**src/rtl/imem_loader_pkg.sv**
```systemverilog
// rtl/imem_loader_pkg.sv - shared types and constants for the boot-time instruction loader
// Purpose : loader FSM state encoding, byte/word/length widths and a small state helper.
// Ports   : none (package loader_pkg).
package loader_pkg;

   typedef enum logic [2:0] {
      IDLE,
      LEN_LO,
      LEN_HI,
      DATA,
      CSUM,
      DONE,
      ERROR
   } loader_state_t;

   localparam int BYTE_W         = 8;
   localparam int BYTES_PER_WORD = 4;
   localparam int LEN_W          = 16;

   // States in which the loader is inside a frame and takes stream bytes.
   function automatic logic is_frame_state(input loader_state_t s);
      return (s == LEN_LO) || (s == LEN_HI) || (s == DATA) || (s == CSUM);
   endfunction

endpackage

```
**src/rtl/imem_loader_if.sv**
```systemverilog
// rtl/imem_loader_if.sv - byte stream and inst_memory write port bundle for the loader
// Purpose : groups the host byte stream (valid/ready) and the inst_memory write port.
// Ports   : byte_i, byte_valid_i, byte_ready_o    host byte stream
//           imem_we_o, imem_addr_o, imem_wdata_o  inst_memory write port
//           modport slave  : loader side
//           modport master : host / memory side
interface imem_loader_if #(
   parameter int DATA_WIDTH    = 32,
   parameter int ADDRESS_WIDTH = 32
);
   import loader_pkg::*;

   logic [BYTE_W-1:0]        byte_i;
   logic                     byte_valid_i;
   logic                     byte_ready_o;
   logic                     imem_we_o;
   logic [ADDRESS_WIDTH-1:0] imem_addr_o;
   logic [DATA_WIDTH-1:0]    imem_wdata_o;

   modport slave (
      input  byte_i,
      input  byte_valid_i,
      output byte_ready_o,
      output imem_we_o,
      output imem_addr_o,
      output imem_wdata_o
   );

   modport master (
      output byte_i,
      output byte_valid_i,
      input  byte_ready_o,
      input  imem_we_o,
      input  imem_addr_o,
      input  imem_wdata_o
   );

endinterface

```
**src/rtl/imem_loader_word_packer.sv**
```systemverilog
// rtl/imem_loader_word_packer.sv - packs accepted stream bytes into little-endian words
// Purpose : 2-bit byte counter plus byte-insert register; flags the byte that completes a word.
// Ports   : clk, rst       clock, synchronous active-high reset
//           clear_i        restart packing (honoured start of a new frame)
//           byte_en_i      a data byte is accepted this cycle
//           byte_i         the data byte
//           word_o         assembled word including the current byte in the top lane
//           word_valid_o   combinational: this accepted byte completes word_o
module word_packer
   import loader_pkg::*;
#(
   parameter int DATA_WIDTH = 32
) (
   input  logic                  clk,
   input  logic                  rst,
   input  logic                  clear_i,
   input  logic                  byte_en_i,
   input  logic [BYTE_W-1:0]     byte_i,
   output logic [DATA_WIDTH-1:0] word_o,
   output logic                  word_valid_o
);

   logic [1:0]            cnt_q;
   logic [DATA_WIDTH-1:0] data_q;

   // The completing byte is merged combinationally so the top can register
   // the finished word on the same edge that accepts byte 3.
   always_comb begin
      word_o = data_q;
      word_o[DATA_WIDTH-1 -: BYTE_W] = byte_i;
   end

   assign word_valid_o = byte_en_i && (cnt_q == 2'd3);

   always_ff @(posedge clk) begin
      if (rst || clear_i) begin
         cnt_q  <= 2'd0;
         data_q <= '0;
      end else if (byte_en_i) begin
         data_q[{cnt_q, 3'b000} +: BYTE_W] <= byte_i;
         cnt_q <= cnt_q + 2'd1;
      end
   end

endmodule

```
**src/rtl/imem_loader.sv**
```systemverilog
// rtl/imem_loader.sv - boot-time program loader writing a checksummed image into inst_memory
// Purpose : parses LEN_LO, LEN_HI, 4*N data bytes, XOR checksum; writes words; holds core in reset.
// Ports   : clk, rst         clock, synchronous active-high reset
//           start_i          begin (re)load; honoured in IDLE, DONE, ERROR
//           bus              byte stream in, inst_memory write port out (slave modport)
//           core_rst_o       core reset, low only in DONE
//           done_o, error_o  image loaded OK / length or checksum error
//           words_loaded_o   words written in the current frame
module imem_loader
   import loader_pkg::*;
#(
   parameter int DATA_WIDTH    = 32,
   parameter int ADDRESS_WIDTH = 32,
   parameter int MEM_SIZE      = 256
) (
   input  logic                     clk,
   input  logic                     rst,
   input  logic                     start_i,
   imem_loader_if.slave             bus,
   output logic                     core_rst_o,
   output logic                     done_o,
   output logic                     error_o,
   output logic [ADDRESS_WIDTH-1:0] words_loaded_o
);

   loader_state_t         state_q, state_d;
   logic [LEN_W-1:0]      len_q;
   logic [LEN_W-1:0]      len_full;
   logic [BYTE_W-1:0]     csum_q;
   logic                  accept;
   logic                  start_ok;
   logic                  data_en;
   logic                  word_valid;
   logic                  last_word;
   logic [DATA_WIDTH-1:0] word;

   assign accept   = bus.byte_valid_i && bus.byte_ready_o;
   assign start_ok = start_i && !is_frame_state(state_q);
   assign data_en  = accept && (state_q == DATA);
   // Full length as seen while the LEN_HI byte is on the bus.
   assign len_full = {bus.byte_i, len_q[BYTE_W-1:0]};
   // words_loaded_o still holds the index of the word being completed.
   assign last_word = (words_loaded_o + ADDRESS_WIDTH'(1)) == ADDRESS_WIDTH'(len_q);

   word_packer #(
      .DATA_WIDTH (DATA_WIDTH)
   ) u_packer (
      .clk          (clk),
      .rst          (rst),
      .clear_i      (start_ok),
      .byte_en_i    (data_en),
      .byte_i       (bus.byte_i),
      .word_o       (word),
      .word_valid_o (word_valid)
   );

   always_comb begin
      state_d = state_q;
      unique case (state_q)
         IDLE, DONE, ERROR: begin
            if (start_i) state_d = LEN_LO;
         end
         LEN_LO: begin
            if (accept) state_d = LEN_HI;
         end
         LEN_HI: begin
            if (accept) begin
               if (int'(len_full) > MEM_SIZE) state_d = ERROR;
               else if (len_full == '0)       state_d = CSUM;
               else                           state_d = DATA;
            end
         end
         DATA: begin
            if (word_valid && last_word) state_d = CSUM;
         end
         CSUM: begin
            if (accept) state_d = (bus.byte_i == csum_q) ? DONE : ERROR;
         end
         default: state_d = IDLE;
      endcase
   end

   always_ff @(posedge clk) begin
      if (rst) begin
         state_q          <= IDLE;
         len_q            <= '0;
         csum_q           <= '0;
         words_loaded_o   <= '0;
         bus.byte_ready_o <= 1'b0;
         bus.imem_we_o    <= 1'b0;
         bus.imem_addr_o  <= '0;
         bus.imem_wdata_o <= '0;
         core_rst_o       <= 1'b1;
         done_o           <= 1'b0;
         error_o          <= 1'b0;
      end else begin
         state_q <= state_d;
         // Outputs are registered from the next state so they line up with state_q.
         bus.byte_ready_o <= is_frame_state(state_d);
         core_rst_o       <= (state_d != DONE);
         done_o           <= (state_d == DONE);
         error_o          <= (state_d == ERROR);
         bus.imem_we_o    <= 1'b0;

         if (start_ok) begin
            len_q          <= '0;
            csum_q         <= '0;
            words_loaded_o <= '0;
         end else if (accept) begin
            if (state_q != CSUM)   csum_q <= csum_q ^ bus.byte_i;
            if (state_q == LEN_LO) len_q[BYTE_W-1:0] <= bus.byte_i;
            if (state_q == LEN_HI) len_q <= len_full;
         end

         if (word_valid) begin
            bus.imem_we_o    <= 1'b1;
            bus.imem_addr_o  <= words_loaded_o << 2;
            bus.imem_wdata_o <= word;
            words_loaded_o   <= words_loaded_o + ADDRESS_WIDTH'(1);
         end
      end
   end

endmodule

```
**src/flat_wrapper.sv**
```systemverilog
// flat-port wrapper written by rule: the top's interface ports become plain ports
module imem_loader_flat import loader_pkg::*;
#(
   parameter int DATA_WIDTH    = 32,
   parameter int ADDRESS_WIDTH = 32,
   parameter int MEM_SIZE      = 256
)
  (clk, rst, start_i, core_rst_o, done_o, error_o, words_loaded_o, bus_byte_i, bus_byte_valid_i, bus_byte_ready_o, bus_imem_we_o, bus_imem_addr_o, bus_imem_wdata_o);
  imem_loader_if #(.DATA_WIDTH(DATA_WIDTH), .ADDRESS_WIDTH(ADDRESS_WIDTH)) bus_i ();
  input  logic clk;
  input  logic rst;
  input  logic start_i;
  output logic core_rst_o;
  output logic done_o;
  output logic error_o;
  output logic [ADDRESS_WIDTH-1:0] words_loaded_o;
  input wire logic [$bits(bus_i.byte_i)-1:0] bus_byte_i;
  input wire logic [$bits(bus_i.byte_valid_i)-1:0] bus_byte_valid_i;
  output wire logic [$bits(bus_i.byte_ready_o)-1:0] bus_byte_ready_o;
  output wire logic [$bits(bus_i.imem_we_o)-1:0] bus_imem_we_o;
  output wire logic [$bits(bus_i.imem_addr_o)-1:0] bus_imem_addr_o;
  output wire logic [$bits(bus_i.imem_wdata_o)-1:0] bus_imem_wdata_o;
  assign bus_i.byte_i = bus_byte_i;
  assign bus_i.byte_valid_i = bus_byte_valid_i;
  assign bus_byte_ready_o = bus_i.byte_ready_o;
  assign bus_imem_we_o = bus_i.imem_we_o;
  assign bus_imem_addr_o = bus_i.imem_addr_o;
  assign bus_imem_wdata_o = bus_i.imem_wdata_o;
  imem_loader #(.DATA_WIDTH(DATA_WIDTH), .ADDRESS_WIDTH(ADDRESS_WIDTH), .MEM_SIZE(MEM_SIZE)) u_core (.clk(clk), .rst(rst), .start_i(start_i), .bus(bus_i), .core_rst_o(core_rst_o), .done_o(done_o), .error_o(error_o), .words_loaded_o(words_loaded_o));
endmodule
```
**config.mk**
```make
export PLATFORM = asap7
export DESIGN_NAME = imem_loader_flat
export DESIGN_NICKNAME = d
export VERILOG_FILES = /design/src/rtl/imem_loader_pkg.sv /design/src/rtl/imem_loader_if.sv /design/src/rtl/imem_loader_word_packer.sv /design/src/rtl/imem_loader.sv /design/src/flat_wrapper.sv
export SDC_FILE = /design/constraint.sdc
export NUM_CORES = 1
export LEC_CHECK = 0
export BUFFER_PORTS_ARGS = -buffer_cell BUFx2_ASAP7_75t_R
export CAP_MARGIN = 20
export CORE_MARGIN = 1
export CORE_UTILIZATION = 50
export CORNER = TC
export CTS_CLUSTER_DIAMETER = 20
export DETAILED_ROUTE_END_ITERATION = 8
export GPL_ROUTABILITY_DRIVEN = 0
export PLACE_DENSITY = 0.84
export SLEW_MARGIN = 20
export SYNTH_ARGS = -nofsm -noshare
export SYNTH_HDL_FRONTEND = slang
export SYNTH_SLANG_ARGS = --single-unit
```
**constraint.sdc**
```tcl
# times in ps, capacitances in fF
create_clock -name clk -period 410 [get_ports clk]
set_input_delay 82 -clock clk [delete_from_list [all_inputs] [get_ports clk]]
set_output_delay 82 -clock clk [all_outputs]
set_load 1 [all_outputs]
```
-- Word level (Yosys, flattened, before mapping)
Index checks and enable logic that the tools add are counted.
- logic and storage cells: 73
- flip-flop bits (word level): 160
- reductions and logical operators: 21
- eq/ne operators: 17
- mux-type cells: 13
- $lt $le $gt $ge: 1
- bitwise gates (word level): 2
- add/subtract/negate cells: 3
- shifts and indexed selects: 2
- operators by type and width (kind ; number):
    $mux 32 ; 2
    $add 32x1->32 const B ; 1
    $bwmux 32 ; 1
    $eq 32x16->1 ; 1
    $shift 8x7->32 const A ; 1
    $shiftx 8x7->32 ; 1
    $mux 3 ; 7
    $eq 3x3->1 const B ; 6
    $gt 16x9->1 const B ; 1
    $logic_not 16->1 ; 1
    $pmux 3 s5 ; 1
    $eq 3x2->1 const B ; 4
    $eq 8x8->1 ; 1
    $xor 8x8->8 ; 1
    $logic_or 1x1->1 ; 7
    $neg 5->7 ; 1
    $eq 3x1->1 const B ; 2
    $ne 3x3->1 const B ; 2
    $logic_and 1x1->1 ; 5
    $reduce_and 2->1 ; 2
    $logic_not 3->1 ; 1
    $reduce_and 3->1 ; 1
    $reduce_or 3->1 ; 1
    $add 2x1->2 const B ; 1
    other kinds (7) ; 7

-- Longest topological paths before layout
- depth in word-level cells: 10
- depth in mapped cells: 11

-- Modules after synthesis
From an unflattened synthesis, not the netlist that was laid out.
- cell total of the unflattened synthesis: 891
- area, all modules: 113.068 µm²
- modules (own cells, without submodules) (module ; sequential area each (µm²) ; instances ; area an instance (µm²) ; cells each):
    imem_loader ; 36.742 ; 1 ; 94.755 ; 746
    word_packer ; 7.582 ; 1 ; 18.312 ; 145

-- Least setup slack after synthesis
No wires, ideal clock.
- kind: reg2reg
- start: register u_core.words_loaded_o[4]
- end: register u_core.core_rst_o
- period minus slack after synthesis: 413.9 ps
- arrival: 407.5 ps
- cell stages (with the launch flop): 11
- slack: -3.9 ps
- path through: DFFHQNx1 -> BUFx6f -> OR5x1 -> BUFx6f -> OR3x2 -> OA21x2 -> OR5x1 -> OR5x1 -> OR4x1 -> AND2x4 -> OR3x1
- longest elaborated chain between the ends: 6
- ends and longest elaborated chain (item ; RTL line ; text):
    start: declaration ; imem_loader.sv:23 ; output logic [ADDRESS_WIDTH-1:0] words_loaded_o
    start signal: assignment ; imem_loader.sv:119 ; words_loaded_o <= words_loaded_o + ADDRESS_WIDTH'(1);
    $add 32x1->32 ; imem_loader.sv:43 ; assign last_word = (words_loaded_o + ADDRESS_WIDTH'(1)) == ADDRESS_WIDTH'(len_q);
    $eq 32x16->1 ; imem_loader.sv:43 ;
    $logic_and 1x1->1 ; imem_loader.sv:74 ; if (word_valid && last_word) state_d = CSUM;
    $mux 3 ; imem_loader.sv:74 ;
    $pmux 3 s5 ; imem_loader.sv:59 ; unique case (state_q)
    $ne 3x3->1 ; imem_loader.sv:100 ; core_rst_o <= (state_d != DONE);
    end signal: assignment ; imem_loader.sv:100 ;
    end: declaration ; imem_loader.sv:20 ; output logic core_rst_o,
No other way between the ends.
A chain may end at the register's enable or synchronous reset.

-- Worst setup path after layout
- start: register u_core.words_loaded_o[2]
- end: register u_core.core_rst_o
The elaborated chain is that of the path after synthesis.

==> metrics.txt <==
worst rel slew slack=between 20% and 30%; commonest non-fill, non-tap cell in the layout=DFFHQNx1; Tot Pwr=0.942 mW; Cell Area, Synth=approximately 110 um2; Final Util=59.4%; Initial Utilization=50.8%; # DRC=0; worst-case clock buffer depth=2; Routed Wire Length=between 2000 and 2500 um; Core Footprint=roughly 220 um2; Hold Path Stages=2; peak fanout along the critical path=8; setup ws final=-10.4 ps; Mapped Cells=approximately 900; Post-DP HPWL=between 1500 and 2000 um; row cnt=55; die extent in x=between 15 and 20 um; Static Leak=around 140 nW; clk slew on worst S/H paths=~22 ps; Vias=approximately 8.4k; R2R setup slack=-10 ps; post-cts sizing count=0; Setup Skew=6.59 ps; number of hold buffers added after CTS=0; Final ANT Viol Nets=0; WP data required=between 400 and 500 ps; Setup Viol. Count Final=4; final hold violation count=0; minimum clock period=420 ps; Layout fillers=1076; Layout Nets=roughly 1.0k; CP max stage delay=roughly 64 ps; grt total ovfl=0; max capacitance violation total=0; max-slew violations=0; most frequent cells in the layout=DFFHQNx1, INVx1, NAND2x1, BUFx2, OA211x2; RR Startpoint=u_core.words_loaded_o[2]$_SDFFE_PP0P_; worst path buffer plus inverter count=1; crit path kind=register to register; startpoint types=register; min-delay worst type=input pin to register; num ports=between 100 and 150; failing checks=negative setup slack; Die H=17.0 um; Peak supply drop=roughly 0.0027 V; period utilization=103%; DR WL/cell=2.10 um; CTS buffer count=17; Crit. path cell count=9; RSZ-0062 raised after global routing=yes; global-route usage over all layers=~10%; post-synthesis register bit count=approximately 150; Final TNS setup=-23.0 ps; Avg Cell Area, Syn=0.125 um2; Primary FF master, synth=DFFHQNx1; cell mode on critical path=OR5x1; pin count of the biggest net entering global routing=roughly 110; share of layout cells above drive strength 1=between 40% and 50%; total number of yosys warnings=1; Synth cell types=36; drt initial violations=239; Max Freq=2380 MHz; PortBufs=110; CTS tree=done; crit path capture type=register; slowest CP cell=OR5x1; first-pass GRT wire length=3710 um; ys async rst share=0%; Clk Latency, worst-skew pair=about 88 ps; CTS Sinks=152; H-tree Lvls=4; CP Cell Sequence=OR5x1 > BUFx3 > OR3x2 > OA21x2 > OR5x1 > OR5x1 > OR4x1 > AND2x4 > OR3x1; hold path start=bus_byte_i[1]; Crit path max-delay family=simple AND/OR/NAND/NOR gates; pre-CTS setup slack=-6.72 ps; drt pass-1 iters=4; status=complete, but fails checks; Root Buffer=BUFx4; crit path from=u_core.words_loaded_o[2]$_SDFFE_PP0P_; Least-Margin Pin Slew=225 ps; area delta synth->final=17.1%; sequential share of the synthesized area=39.3%; die area=approximately 290 um2; Antenna diodes=0; Power Density=roughly 7100 nW/um2; FF-to-FF path depth=9; vias in the first global route=~7.5k; hold slack=between 40 and 50 ps; Critical Path AT=between 400 and 500 ps; routed vias/inst=between 7 and 8
-- flip-flops by register name, summed over array words and instances (netlist names) --
register,count
u_core.core_rst_o,1
u_core.u_packer.data_q,24
u_core.bus.imem_addr_o,30
u_core.state_q,3
u_core.done_o,1
u_core.words_loaded_o,32
u_core.error_o,1
u_core.len_q,16
u_core.csum_q,8
u_core.bus.imem_wdata_o,32
u_core.u_packer.cnt_q,2
u_core.bus.byte_ready_o,1
u_core.bus.imem_we_o,1
-- Yosys cell counts, types with 11 or more instances --
cell type,instances,area (um2)
BUFx2,66,4.81
DFFHQNx1,152,44.3
OR4x1,33,3.37
AO21x1,27,2.36
AOI21x1,28,3.27
OR3x1,36,3.15
XNOR2x2,20,3.21
NOR2x1,30,2.62
OR2x2,19,1.66
OR5x1,11,1.28
AND2x2,17,1.49
OA21x2,39,3.98
OA211x2,100,11.7
INVx1,128,5.60
NAND2x1,113,9.89
AND3x1,26,2.27
-- cells by family (layout without fill, tap and decap cells) --
group                      Yosys count  in the layout  synth area share (%)
xor gates and xnor gates            28             28                  3.98
other                                1              2                0.0388
AOI/OAI and AO/OA                  223            223                  22.5
adders and majority gates            1              1                 0.116
buffers and inverters              202            336                  10.0
and+or+nand+nor                    296            296                  24.1
DFF                                152            152                  39.3
-- routing by layer --
metal	track usage [%]	wire (um)	part of all wire (%)	vias to the layer above
M1	-	-	-	3290
M2	23.8	895	37	4472
M3	19.8	1170	49	584
M4	2.75	266	11	89
M5	2.44	70	2.9	0
M6	0	0	0	0
M7	0	0	0	-
-- worst register-to-register path, stage delays in order (launching register included) --
cell and delay (ps):
DFFHQNx1 54, OR5x1 64, BUFx3 35, OR3x2 43, OA21x2 21, OR5x1 43, OR5x1 39, OR4x1 50
AND2x4 32, OR3x1 31
-- where the power goes --
group          switching, mW  internal, mW
clock network          0.223         0.225
registers            0.00253         0.442
logic                 0.0305        0.0195
-- worst paths after layout --
check                                        endpoint
max                      u_core.core_rst_o$_SDFF_PP1_
min          u_core.bus.imem_wdata_o[25]$_SDFFE_PP0P_
max reg2reg              u_core.core_rst_o$_SDFF_PP1_
min reg2reg    u_core.bus.imem_addr_o[6]$_SDFFE_PP0P_
-- timing repair --
action	4_1_cts	5_1_grt
endpoints found under the setup margin	5	7
setup buffers	2	2
pin swaps	6	12
-- stage by stage --
| stage | cell area, um2 | std cells |
|---|---|---|
| floorplan | 113 | 904 |
| global placement | 124 | 1112 |
| detailed placement | 124 | 1112 |
| CTS | 132 | 1146 |
| global route | 132 | 1148 |
| finish | 132 | 1148 |
-- area by class of cell --
class / instances / area (um2) / area share (%)
multi-input combinational: 548 / 57.1 / 43.3
sequential: 152 / 44.3 / 33.6
timing repair buffer: 176 / 14.1 / 10.7
inverter: 128 / 5.61 / 4.25
clock buffer: 18 / 3.81 / 2.88
clock inverter: 14 / 3.81 / 2.88
tap: 110 / 3.21 / 2.43
tie: 2 / 0.0875 / 0.0663
No activity file was read; power rests on OpenSTA's default activity.
